**src/rtl/usr_pkg.sv**
```systemverilog
// Shared constants and state type for the universal shift register.
// The optional burst-rotate feature is selected by the USR_ROTATE_EN macro.
package usr_pkg;

  localparam logic [1:0] MODE_HOLD = 2'b00;
  localparam logic [1:0] MODE_SHR  = 2'b01;
  localparam logic [1:0] MODE_SHL  = 2'b10;
  localparam logic [1:0] MODE_LOAD = 2'b11;

  localparam logic DIR_RIGHT = 1'b0;
  localparam logic DIR_LEFT  = 1'b1;

  typedef enum logic [1:0] {
    IDLE  = 2'd0,
    SHIFT = 2'd1,
    DONE  = 2'd2
  } usr_state_t;

endpackage

```
**src/rtl/usr_burst_ctrl.sv**
```systemverilog
// Burst sequencer: latches the burst length and direction on start, then
// issues one shift-enable per cycle until the count runs out.
module usr_burst_ctrl
  import usr_pkg::*;
#(
  parameter int CNT_W = 3
) (
  input  logic             clk,
  input  logic             rst,
  input  logic             start,
  input  logic [CNT_W-1:0] shift_cnt,
  input  logic             dir,
  output logic             idle,
  output logic             busy,
  output logic             done,
  output logic             shift_en,
  output logic             shift_dir
);

  usr_state_t       state_q;
  logic [CNT_W-1:0] cnt_q;
  logic             dir_q;

  always_ff @(posedge clk or negedge rst) begin
    if (!rst) begin
      state_q <= IDLE;
      cnt_q   <= '0;
      dir_q   <= DIR_RIGHT;
    end else begin
      case (state_q)
        IDLE: begin
          if (start) begin
            cnt_q   <= shift_cnt;
            dir_q   <= dir;
            state_q <= (shift_cnt == '0) ? DONE : SHIFT;
          end
        end
        SHIFT: begin
          cnt_q <= cnt_q - CNT_W'(1);
          if (cnt_q == CNT_W'(1)) state_q <= DONE;
        end
        DONE:    state_q <= IDLE;
        default: state_q <= IDLE;
      endcase
    end
  end

  assign idle      = (state_q == IDLE);
  assign busy      = (state_q == SHIFT);
  assign done      = (state_q == DONE);
  assign shift_en  = (state_q == SHIFT);
  assign shift_dir = dir_q;

endmodule

```
**src/rtl/universal_shift_register.sv**
```systemverilog
// WIDTH-bit hold/shift/load register with an autonomous N-position burst shift.
// Define USR_ROTATE_EN to make burst shifts rotate instead of using sin_r/sin_l.
module universal_shift_register
  import usr_pkg::*;
#(
  parameter int WIDTH = 4,
  parameter int CNT_W = 3
) (
  input  logic             clk,
  input  logic             rst,
  input  logic             en,
  input  logic [1:0]       mode,
  input  logic [WIDTH-1:0] din,
  input  logic             sin_r,
  input  logic             sin_l,
  input  logic             start,
  input  logic [CNT_W-1:0] shift_cnt,
  input  logic             dir,
  output logic [WIDTH-1:0] qout,
  output logic             sout_r,
  output logic             sout_l,
  output logic             busy,
  output logic             done
);

  logic             idle;
  logic             shift_en;
  logic             shift_dir;
  logic             fill_r;
  logic             fill_l;
  logic [WIDTH-1:0] q_next;

  usr_burst_ctrl #(.CNT_W(CNT_W)) u_ctrl (
    .clk       (clk),
    .rst       (rst),
    .start     (start),
    .shift_cnt (shift_cnt),
    .dir       (dir),
    .idle      (idle),
    .busy      (busy),
    .done      (done),
    .shift_en  (shift_en),
    .shift_dir (shift_dir)
  );

`ifdef USR_ROTATE_EN
  assign fill_r = qout[0];
  assign fill_l = qout[WIDTH-1];
`else
  assign fill_r = sin_r;
  assign fill_l = sin_l;
`endif

  // start in IDLE takes priority over manual modes and holds qout that edge
  always_comb begin
    q_next = qout;
    if (shift_en) begin
      if (shift_dir == DIR_LEFT) q_next = {qout[WIDTH-2:0], fill_l};
      else                       q_next = {fill_r, qout[WIDTH-1:1]};
    end else if (idle && !start && en) begin
      case (mode)
        MODE_HOLD: q_next = qout;
        MODE_SHR:  q_next = {sin_r, qout[WIDTH-1:1]};
        MODE_SHL:  q_next = {qout[WIDTH-2:0], sin_l};
        MODE_LOAD: q_next = din;
        default:   q_next = qout;
      endcase
    end
  end

  always_ff @(posedge clk or negedge rst) begin
    if (!rst) qout <= '0;
    else      qout <= q_next;
  end

  assign sout_r = qout[0];
  assign sout_l = qout[WIDTH-1];

endmodule

```
**config.mk**
```make
export PLATFORM = asap7
export DESIGN_NAME = universal_shift_register
export DESIGN_NICKNAME = d
export VERILOG_FILES = /design/src/rtl/usr_pkg.sv /design/src/rtl/usr_burst_ctrl.sv /design/src/rtl/universal_shift_register.sv
export SDC_FILE = /design/constraint.sdc
export NUM_CORES = 1
export LEC_CHECK = 0
export ABC_CLOCK_PERIOD_IN_PS = 190
export BUFFER_PORTS_ARGS = -buffer_cell BUFx2_ASAP7_75t_R
export CELL_PAD_IN_SITES_DETAIL_PLACEMENT = 0
export CELL_PAD_IN_SITES_GLOBAL_PLACEMENT = 1
export CORE_AREA = 1 1 7.3 7.5
export CORNER = BC
export CTS_CLUSTER_DIAMETER = 8
export CTS_CLUSTER_SIZE = 20
export DETAILED_ROUTE_END_ITERATION = 10
export DIE_AREA = 0 0 8.3 8.5
export GPL_TIMING_DRIVEN = 0
export PLACE_DENSITY = 0.65
export SYNTH_ARGS = -nofsm -noshare
export SYNTH_HDL_FRONTEND = slang
export SYNTH_SLANG_ARGS = --single-unit
```
**constraint.sdc**
```tcl
# times in ps, capacitances in fF
create_clock -name clk -period 190 [get_ports clk]
set_input_delay 0 -clock clk [delete_from_list [all_inputs] [get_ports clk]]
set_output_delay 0 -clock clk [all_outputs]
set_load 2 [all_outputs]
```
# --- Word level (Yosys, flattened, before mapping) ---
# Index checks and enable logic that the tools add are counted.
op_classes:
  add_sub_neg: 1
  eq_ne: 9
  reduce_logical: 12
  muxes: 10
ops:
  columns: ["cell", "count"]
  rows:
  - ["$mux W4", 3]
  - ["$pmux W4 S3", 1]
  - ["$reduce_and A2 Y1", 4]
  - ["$eq A2 B2 Y1 const B", 3]
  - ["$mux W2", 3]
  - ["$pmux W3 S2", 1]
  - ["$eq A2 B1 Y1 const B", 2]
  - ["$logic_not A2 Y1", 2]
  - ["$ne A2 B2 Y1 const B", 2]
  - ["$pmux W2 S2", 1]
  - ["$reduce_bool A2 Y1", 2]
  - ["$eq A3 B1 Y1 const B", 1]
  - ["$logic_not A3 Y1", 1]
  - ["$mux W3", 1]
  - ["$sub A3 B1 Y3 const B", 1]
  - ["$logic_and A1 B1 Y1", 2]
  - ["$ne A2 B1 Y1 const B", 1]
  - ["$logic_not A1 Y1", 1]
word_totals:
  in_bits: 16
  regBits: 10
  out_inout_bits: 8

# --- Depth between registers and ports, before layout ---
# Gate-level depths: netlist (run 1).
logic_depth:
  depth_word: 5
  depth_mapped: 5

# --- By module ---
# A second synthesis (run 1) with hierarchy kept.
unflattened:
  hier_cells: 100
  area_unflattened_um2: 11.883
modules_own_cells:
  columns: ["module", "cells_per_inst", "area_each_um2", "instances"]
  rows:
  - ["universal_shift_register", 58, 6.357, 1]
  - ["usr_burst_ctrl", 42, 5.526, 1]

# --- Least setup slack after synthesis (run 1) ---
# OpenSTA, ideal clock, no wires.
synth_timing:
  kind: "register to register"
  from: "reg u_ctrl.state_q[0]"
  to: "reg qout[0]"
  required_ps: 175.3
  arrival_time_ps: 123.2
  slack_ps: 52.1
  setup_ps: 14.7
  path_stages_with_launch: 5
  path_buffers: 0
  path_cell_list: "DFFASRHQNx1 -> INVx4 -> AO31x2 -> OA211x2 -> AO22x2"
synth_between:
  elab_chain_cells: 5
synth_lines:
  columns: ["element", "line", "text"]
  rows:
  - ["start: declaration", "usr_burst_ctrl.sv:20", "usr_state_t state_q;"]
  - ["start signal: assignment", "usr_burst_ctrl.sv:35", "state_q <= (shift_cnt == '0) ? DONE : SHIFT;"]
  - ["$logic_not A2 Y1", "usr_burst_ctrl.sv:48", "assign idle = (state_q == IDLE);"]
  - ["$logic_and A1 B1 Y1 (2 in series)", "universal_shift_register.sv:60", "end else if (idle && !start && en) begin"]
  - ["$reduce_bool A2 Y1 (no source line)", null, null]
  - ["$reduce_and A2 Y1 (no source line)", null, null]
  - ["end signal: assignment", "universal_shift_register.sv:73", "else qout <= q_next;"]
  - ["end: declaration", "universal_shift_register.sv:19", "output logic [WIDTH-1:0] qout,"]
# Parallel ways exist; a longest one is shown, timed or not.
# A chain may end at the register's enable or synchronous reset.

# --- Worst setup path in the final report (run 1) ---
layout_timing:
  from: "reg u_ctrl.state_q[0]"
  to: "out done"
layout_between:
  elab_chain_cells: 1
layout_lines:
  columns: ["element", "line", "text"]
  rows:
  - ["$eq A2 B2 Y1", "usr_burst_ctrl.sv:50", "assign done = (state_q == DONE);"]
  - ["end: declaration", "universal_shift_register.sv:23", "output logic done"]
# No other way between the ends.

==> flow_summary.toml, run 1 <==
[timing]
hold_viol = 0
finalMaxSlewViolations = 0
clock.fmax_mhz = 6558
clock_skew_ps = 1.806
finalCritPeriodShare = 0.8026
timing_worst_slew_pin_value_ps = 43.19
fin_ws_ps = 37.51
rsz0062_at_grt = "false"
setup_tns_ps = 0
period_minus_slack_ps = 152.5
finalSetupViolCount = 0
slew_headroom = 0.8650

[routing]
drt_first_pass_iters = 3
via_count = 993
vias_per_cell = 5.486
post_drt_wl_per_cell_um = 1.403
ant_nets = 0
drc_errors = 0
wl_um = 254
drt_first_iter_violations = 20

[grt]
grt_pass1_wl_um = 407
grt_max_degree = 11
overflow = 0
grt_pass1_vias = 953
grt_usage = 0.04616

[clock_tree]
cts_resized = 0
path_clk_slew_ps = 14
htree_levels = 1
root_buffer = "BUFx2"
cts_tree = "built"
cts.path.max_buffers = 2
cts_sinks = 10
clk_latency_ps = 29
cts_buffers = 3

[synth]
synth_area_um2 = 11.33
ys_seq_area_frac = 0.3346
yosysTopAreaCell = "DFFASRHQNx1"
syn-mean-instance-area_um2 = 0.1302
ys_ff_latch = 10
synthTopCellsByArea = "DFFASRHQNx1 (33%), AO221x1 (7.7%), AND2x2 (6.2%)"
yosys.area.top_type_share = 0.3346
synth_cell_types = 25
ys_warn_count = 1
syn_inst = 87

[cells_and_area]
area_growth_pct = 41.31
final_common_cell = "BUFx2"
nNetsFinal = 152
layout_common_cells = "BUFx2 (41), INVx1 (11), DFFASRHQNx1 (10), TIEHIx1 (10), AND2x2 (8)"
antennaDiodeCount = 0
drive_above_1_share = 0.5407

[floorplan]
num_rows = 23
io_pins = 24
die_x_um = 8.300
die_y_um = 8.500
initial_core_util = 0.2912
core-area_um2 = 38.90
die-area_um2 = 70.55

[power]
power_uw = 681.2
leakage_nw = 7.484
ir_worst_vdd_v = 0.007633
pwr_density_cell_mw_per_mm2 = 42550

[min_path]
hold_class = "in2reg"

[placement]
hpwlAfterDp_um = 211.5
gp_congestion = 0.4616
io_buffers = 23
dpl_worst_slack_ps = 43.75

[job]
maxCapViolCount = 0

[setup_path]
crit_chain = "BUFx2 -> AND2x2 -> BUFx2"
r2r_setup_slack_ps = 40
start_kind = "register"
slowest_delay_ps = 57
crit_path_end_kind = "output pin"
cp_max_fo = 10
critical-path-slowest-cell = "DFFASRHQNx1"
critPathKind = "reg2out"
arrival_ps = 152
crit_required_ps = 190
worst_path_most_repeated_cell = "BUFx2"

[run_status]
status = "finished clean"
## cells by family after synthesis
family,count (synthesis),share of synthesized area
AO/OA/AOI/OAI,33,0.3655
other,1,0.003861
buffers and inverters,18,0.09524
flip-flops,10,0.3346
XOR/XNOR,1,0.01416
AND/OR/NAND/NOR,24,0.1866
## power by group
group	internal, mW	switching (mW)	total [mW]
Sequential	0.139	0.0432	0.182
Clock	0.0446	0.0266	0.0712
Combinational	0.240	0.188	0.428
## Yosys cell counts, drive strengths merged
master     instances
INV               13
DFFASRHQN         10
AND2               8
AO221              6
AO22               6
OA21               6
BUF                5
NAND2              5
OA211              5
AO21               4
AO32               4
AND3               3
NOR2               3
OR2                2
OR3                2
AND4               1
AO31               1
AOI211             1
TIEHI              1
XNOR2              1
## worst paths after layout
check | startpoint | to | depth (start not counted)
setup / recovery | u_ctrl.state_q[0]$_DFFE_PN0P_ | done | 3
hold / removal | sin_l | qout[0]$_DFFE_PN0P_ | 3
setup reg to reg | u_ctrl.state_q[0]$_DFFE_PN0P_ | qout[3]$_DFFE_PN0P_ | 4
hold reg to reg | qout[0]$_DFFE_PN0P_ | qout[0]$_DFFE_PN0P_ | 2
max in group asynchronous | rst | u_ctrl.cnt_q[2]$_DFFE_PN0P_ | 4
min in group asynchronous | rst | u_ctrl.shift_dir$_DFFE_PN0P_ | 4
## through the flow
| stage | instances | utilization | area (um2) | hold slack [ps] |
|---|---|---|---|---|
| global placement | 165 | 0.3789 | 14.74 | 4.767 |
| detailed placement | 165 | 0.3789 | 14.74 | 4.631 |
| floorplan | 96 | - | 11.72 | -16.90 |
| finish | 181 | 0.4115 | 16.01 | 2.939 |
| global route | 181 | 0.4115 | 16.01 | 3.554 |
| CTS | 181 | 0.4115 | 16.01 | 3.211 |
## critical path: cells and delay by family, from the launching register on
kind	cells	cell delay, ps
flops	1	57
buf+inv	2	46
simple gates	1	19
## cell type report
class / instances / area (um2)
Tie cell: 10 / 0.4374
Sequential cell: 10 / 3.791
Fill cell: 218 / 22.89
Multi-Input combinational cell: 58 / 6.415
Tap cell: 46 / 1.341
Buffer: 5 / 0.4520
Inverter: 13 / 0.6269
Clock buffer: 4 / 0.3937
Timing Repair Buffer: 35 / 2.552
## sequential cells by signal, summed over array words and instances, names as in the netlist
name	flops
u_ctrl.shift_dir	1
qout	4
u_ctrl.state_q	2
u_ctrl.cnt_q	3
## metal layers
| metal | global-route usage | wire length, um |
|---|---|---|
| M7 | 0 | 0 |
| M6 | 0 | 0 |
| M5 | 0.03139 | 15 |
| M4 | 0.009529 | 18 |
| M3 | 0.08538 | 118 |
| M2 | 0.1014 | 102 |
## timing repair
| action | CTS | global route |
|---|---|---|
| endpoints found under the hold margin | 18 | 0 |
| setup buffers | 0 | 0 |
| hold buffers | 12 | 0 |
No activity file was read; power rests on OpenSTA's default activity.
==> inputs of run 2 (changes only) <==
--- a/config.mk
+++ b/config.mk
@@ -5,7 +5,7 @@
 export SDC_FILE = /design/constraint.sdc
 export NUM_CORES = 1
 export LEC_CHECK = 0
-export ABC_CLOCK_PERIOD_IN_PS = 190
+export ABC_CLOCK_PERIOD_IN_PS = 130
 export BUFFER_PORTS_ARGS = -buffer_cell BUFx2_ASAP7_75t_R
 export CELL_PAD_IN_SITES_DETAIL_PLACEMENT = 0
 export CELL_PAD_IN_SITES_GLOBAL_PLACEMENT = 1
@@ -16,7 +16,7 @@
 export DETAILED_ROUTE_END_ITERATION = 10
 export DIE_AREA = 0 0 8.3 8.5
 export GPL_TIMING_DRIVEN = 0
-export PLACE_DENSITY = 0.65
+export PLACE_DENSITY = 0.68
 export SYNTH_ARGS = -nofsm -noshare
 export SYNTH_HDL_FRONTEND = slang
 export SYNTH_SLANG_ARGS = --single-unit
==> constraint.sdc (replaced) <==
# times in ps, capacitances in fF
create_clock -name clk -period 130 [get_ports clk]
set_input_delay 0 -clock clk [delete_from_list [all_inputs] [get_ports clk]]
set_output_delay 0 -clock clk [all_outputs]
set_load 2 [all_outputs]
==> flow_summary.toml, run 2 (same netlist as run 1, synthesis figures left out) <==
[floorplan]
die-area_um2 = 70.55
core-area_um2 = 38.90
io_pins = 24
initial_core_util = 0.2912
die_x_um = 8.300
num_rows = 23
die_y_um = 8.500

[timing]
fin_ws_ps = -10.94
finalMaxSlewViolations = 0
hold_viol = 0
clock_skew_ps = 1.395
setup_tns_ps = -62.27
rsz0062_at_grt = "true"
slew_headroom = 0.8595
finalCritPeriodShare = 1.084
period_minus_slack_ps = 140.9
clock.fmax_mhz = 7095
timing_worst_slew_pin_value_ps = 44.95
finalSetupViolCount = 9

[power]
leakage_nw = 8.528
pwr_density_cell_mw_per_mm2 = 64400
ir_worst_vdd_v = 0.01220

[run_status]
status = "finished with violations"
violations = "negative setup slack"

[grt]
overflow = 0
grt_pass1_wl_um = 437
grt_max_degree = 11
grt_usage = 0.04890
grt_pass1_vias = 1003

[clock_tree]
path_clk_slew_ps = 14
clk_latency_ps = 28
htree_levels = 1
cts_sinks = 10
root_buffer = "BUFx2"
cts_tree = "built"
cts.path.max_buffers = 2
cts_buffers = 3

[cells_and_area]
antennaDiodeCount = 0
top_regs = "qout: 4 flops, u_ctrl.cnt_q: 3 flops, u_ctrl.state_q: 2 flops"
layout_common_cells = "BUFx2 (38), INVx1 (10), DFFASRHQNx1 (10), TIEHIx1 (10), BUFx3 (9)"
area_growth_pct = 50.06
final_util = 0.4370
drive_above_1_share = 0.5845
fillers = 219
largest_reg_flops = 4
nNetsFinal = 159
top_register = "qout"
final_common_cell = "BUFx2"

[placement]
hpwlAfterDp_um = 209.1
dpl_worst_slack_ps = -14.79
gp_congestion = 0.4619
io_buffers = 23

[setup_path]
cp_max_fo = 7
critPathKind = "reg2reg"
arrival_ps = 156
start_kind = "register"
crit_required_ps = 145
crit_path_end_kind = "register"

[job]
maxCapViolCount = 0

[routing]
post_drt_wl_per_cell_um = 1.404
drc_errors = 0
wl_um = 264
drt_first_iter_violations = 25
drt_first_pass_iters = 2
vias_per_cell = 5.840
via_count = 1098
ant_nets = 0

[min_path]
hold_class = "in2reg"
-- run 2: cell types whose count changed in the layout (fill, tap and decap cells not counted), sizes merged --
cell / delta
BUF: +7
-- run 2: what timing repair did --
action,4_1_cts,5_1_grt
setup endpoints to repair,11,12
setup buffers,3,4
pin swaps,2,2
hold endpoints to repair,18,0
resized for setup,4,7
hold buffers,12,0
-- run 2: worst paths after layout --
path / slack [ps] / cells past startpoint / from / end
min in group asynchronous: 3 / 4 / rst / qout[3]$_DFFE_PN0P_
max in group asynchronous: 114 / 4 / rst / u_ctrl.cnt_q[2]$_DFFE_PN0P_
max: -11 / 5 / u_ctrl.state_q[0]$_DFFE_PN0P_ / qout[2]$_DFFE_PN0P_
min reg2reg: 57 / 2 / qout[0]$_DFFE_PN0P_ / qout[0]$_DFFE_PN0P_
max reg2reg: -11 / 5 / u_ctrl.state_q[0]$_DFFE_PN0P_ / qout[2]$_DFFE_PN0P_
min: 3 / 3 / sin_l / qout[0]$_DFFE_PN0P_
-- run 2: routing by layer --
layer,up-vias,global-route usage,wire length [um]
M6,0,0,0
M2,603,0.1072,103
M7,-,0,0
M1,414,-,-
M4,19,0.008338,17
M5,0,0.03011,18
M3,62,0.09434,125
-- run 2: cell type report --
cell class,instances,area (um2),share of cell area
buffer,5,0.5249,0.03087
clock buffer,4,0.3937,0.02316
inverter,13,0.6561,0.03859
multi-input combinational,58,6.605,0.3885
sequential,10,3.791,0.2230
tap,46,1.341,0.07890
tie,10,0.4374,0.02573
timing repair buffer,42,3.251,0.1913
-- run 2: power by group --
part           leakage (nW)  switching, mW  internal (mW)  total, mW
Combinational          7.09          0.316          0.421      0.737
Clock                 0.283         0.0382         0.0652      0.103
Sequential             1.15         0.0522          0.202      0.255
-- run 2: stage by stage --
step	std cells	total power, mW	area [um2]	hold WS (ps)
floorplan	96	0.7762	11.78	-16.90
global placement	165	0.8894	14.80	4.797
detailed placement	165	0.8947	14.80	4.674
CTS	184	1.039	16.39	2.144
global route	188	1.136	17.00	1.879
finish	188	1.095	17.00	2.705
-- run 2: critical path, stage by stage (launching register included) --
cell         delay (ps)
DFFASRHQNx1          39
BUFx3                19
INVx4                 9
AO31x2               23
OA211x2              20
AO22x2               15
==> inputs of run 3 (changes only) <==
--- a/config.mk
+++ b/config.mk
@@ -5,7 +5,7 @@
 export SDC_FILE = /design/constraint.sdc
 export NUM_CORES = 1
 export LEC_CHECK = 0
-export ABC_CLOCK_PERIOD_IN_PS = 130
+export ABC_CLOCK_PERIOD_IN_PS = 120
 export BUFFER_PORTS_ARGS = -buffer_cell BUFx2_ASAP7_75t_R
 export CELL_PAD_IN_SITES_DETAIL_PLACEMENT = 0
 export CELL_PAD_IN_SITES_GLOBAL_PLACEMENT = 1
==> constraint.sdc (replaced) <==
# times in ps, capacitances in fF
create_clock -name clk -period 120 [get_ports clk]
set_input_delay 0 -clock clk [delete_from_list [all_inputs] [get_ports clk]]
set_output_delay 0 -clock clk [all_outputs]
set_load 2 [all_outputs]
==> flow_summary.toml, run 3 (same netlist as run 1, synthesis figures left out) <==
[run_status]
status = "finished with violations"
violations = "negative setup slack"

[setup_path]
crit_required_ps = 135
r2r_setup_slack_ps = -22
critical-path-slowest-cell = "DFFASRHQNx1"
rr_worst_depth = 4
start_kind = "register"
slowest_delay_ps = 54
arrival_ps = 158
r2r-start = "u_ctrl.state_q[0]$_DFFE_PN0P_"
reg2reg_to = "qout[3]$_DFFE_PN0P_"
crit_chain = "INVx4 -> AO31x2 -> OA211x2 -> AO22x2"
crit_path_end_kind = "register"
critPathKind = "reg2reg"
cp_max_fo = 7

[timing]
worst_hold_slack_ps = 2.109
hold_viol = 0
period_minus_slack_ps = 142.5
clock_skew_ps = 1.601
rsz0062_at_grt = "true"
timing_worst_slew_pin_value_ps = 39.64
finalCritPeriodShare = 1.187
fin_ws_ps = -22.50
finalSetupViolCount = 12
slew_headroom = 0.8761
clock.fmax_mhz = 7018
finalMaxSlewViolations = 0

[clock_tree]
cts_sinks = 10
htree_levels = 1
cts_buffers = 3
cts_tree = "built"
clk_latency_ps = 29
root_buffer = "BUFx2"
path_clk_slew_ps = 14
cts.path.max_buffers = 2

[grt]
overflow = 0
grt_usage = 0.04764
grt_pass1_wl_um = 428
grt_pass1_vias = 1045
grt_max_degree = 11

[job]
maxCapViolCount = 0

[power]
leakage_nw = 8.337
pwr_density_cell_mw_per_mm2 = 69050
ir_worst_vdd_v = 0.01194

[routing]
drc_errors = 0
vias_per_cell = 5.573
ant_nets = 0
post_drt_wl_per_cell_um = 1.389
drt_first_iter_violations = 41
wl_um = 257
via_count = 1031
drt_first_pass_iters = 3

[placement]
io_buffers = 23
hpwlAfterDp_um = 207.7
dp.cells = 165
gp_congestion = 0.4636

[floorplan]
die_y_um = 8.500
die-area_um2 = 70.55
core-area_um2 = 38.90
die_x_um = 8.300
num_rows = 23
initial_core_util = 0.2912
io_pins = 24

[min_path]
hold_class = "in2reg"
min_to = "qout[0]$_DFFE_PN0P_"
holdCritStartpoint = "sin_l"
whs_path_depth = 3

[cells_and_area]
area_growth_pct = 47.61
antennaDiodeCount = 0
final_common_cell = "BUFx2"
nNetsFinal = 156
layout_common_cells = "BUFx2 (36), DFFASRHQNx1 (10), TIEHIx1 (10)"
final_util = 0.4299
largest_reg_flops = 4
top_regs = "qout: 4 flops, u_ctrl.cnt_q: 3 flops, u_ctrl.state_q: 2 flops"
instances_no_fill = 185
drive_above_1_share = 0.5827
top_register = "qout"
==> run 3: how the worst max path moves through the flow <==
stage | start | end | slack (ps)
6_report | u_ctrl.state_q[0]$_DFFE_PN0P_ | qout[3]$_DFFE_PN0P_ | -22
5_1_grt | u_ctrl.state_q[0]$_DFFE_PN0P_ | qout[2]$_DFFE_PN0P_ | -26
4_1_cts | u_ctrl.state_q[0]$_DFFE_PN0P_ | qout[3]$_DFFE_PN0P_ | -22
3_5_place_dp | u_ctrl.state_q[0]$_DFFE_PN0P_ | qout[3]$_DFFE_PN0P_ | -25
3_3_place_gp | u_ctrl.state_q[0]$_DFFE_PN0P_ | qout[3]$_DFFE_PN0P_ | -24
2_1_floorplan | u_ctrl.state_q[0]$_DFFE_PN0P_ | qout[0]$_DFFE_PN0P_ | -17
==> run 3: power breakdown <==
group / internal [mW] / total, mW / switching, mW / leakage [nW]
clock network: 0.0706 / 0.112 / 0.0413 / 0.283
logic: 0.436 / 0.756 / 0.320 / 6.90
registers: 0.219 / 0.286 / 0.0670 / 1.15
total: 0.726 / 1.15 / 0.429 / 8.34
==> run 3: metal layers <==
layer / track usage / up-vias / routed length, um
M7: 0 / - / 0
M6: 0 / 0 / 0
M5: 0.02755 / 0 / 14
M2: 0.1052 / 553 / 106
M1: - / 408 / -
M3: 0.09245 / 55 / 120
M4: 0.008338 / 15 / 15
==> run 3: timing repair <==
action	in CTS	in global routing
setup buffers	4	0
endpoints found under the setup margin	12	14
hold buffers	12	0
pin swaps	2	2
hold endpoints to repair	18	0
gates resized for setup	8	4
==> run 3: through the flow <==
stage / setup TNS [ps] / power (mW) / cell area, um2 / setup slack (ps)
finish: -211.4 / 1.155 / 16.72 / -22.50
global placement: -189.3 / 0.9636 / 14.80 / -24.26
detailed placement: -193.0 / 0.9690 / 14.80 / -24.82
floorplan: -128.9 / 0.8409 / 11.78 / -17.19
global route: -254.3 / 1.198 / 16.72 / -26.20
CTS: -207.2 / 1.142 / 16.62 / -22.12
==> run 3: final cells by class <==
class	count	area, um2
Sequential cell	10	3.791
Buffer	5	0.4811
Multi-Input combinational cell	58	6.605
Tie cell	10	0.4374
Tap cell	46	1.341
Clock buffer	4	0.3937
Fill cell	215	22.18
Timing Repair Buffer	39	3.003
Inverter	13	0.6707
==> run 3: worst max-delay path, delay by kind of cell (launching register included) <==
family | cells | cell delay, ps
flops | 1 | 54
buf+inv | 1 | 13
compound gates | 3 | 60
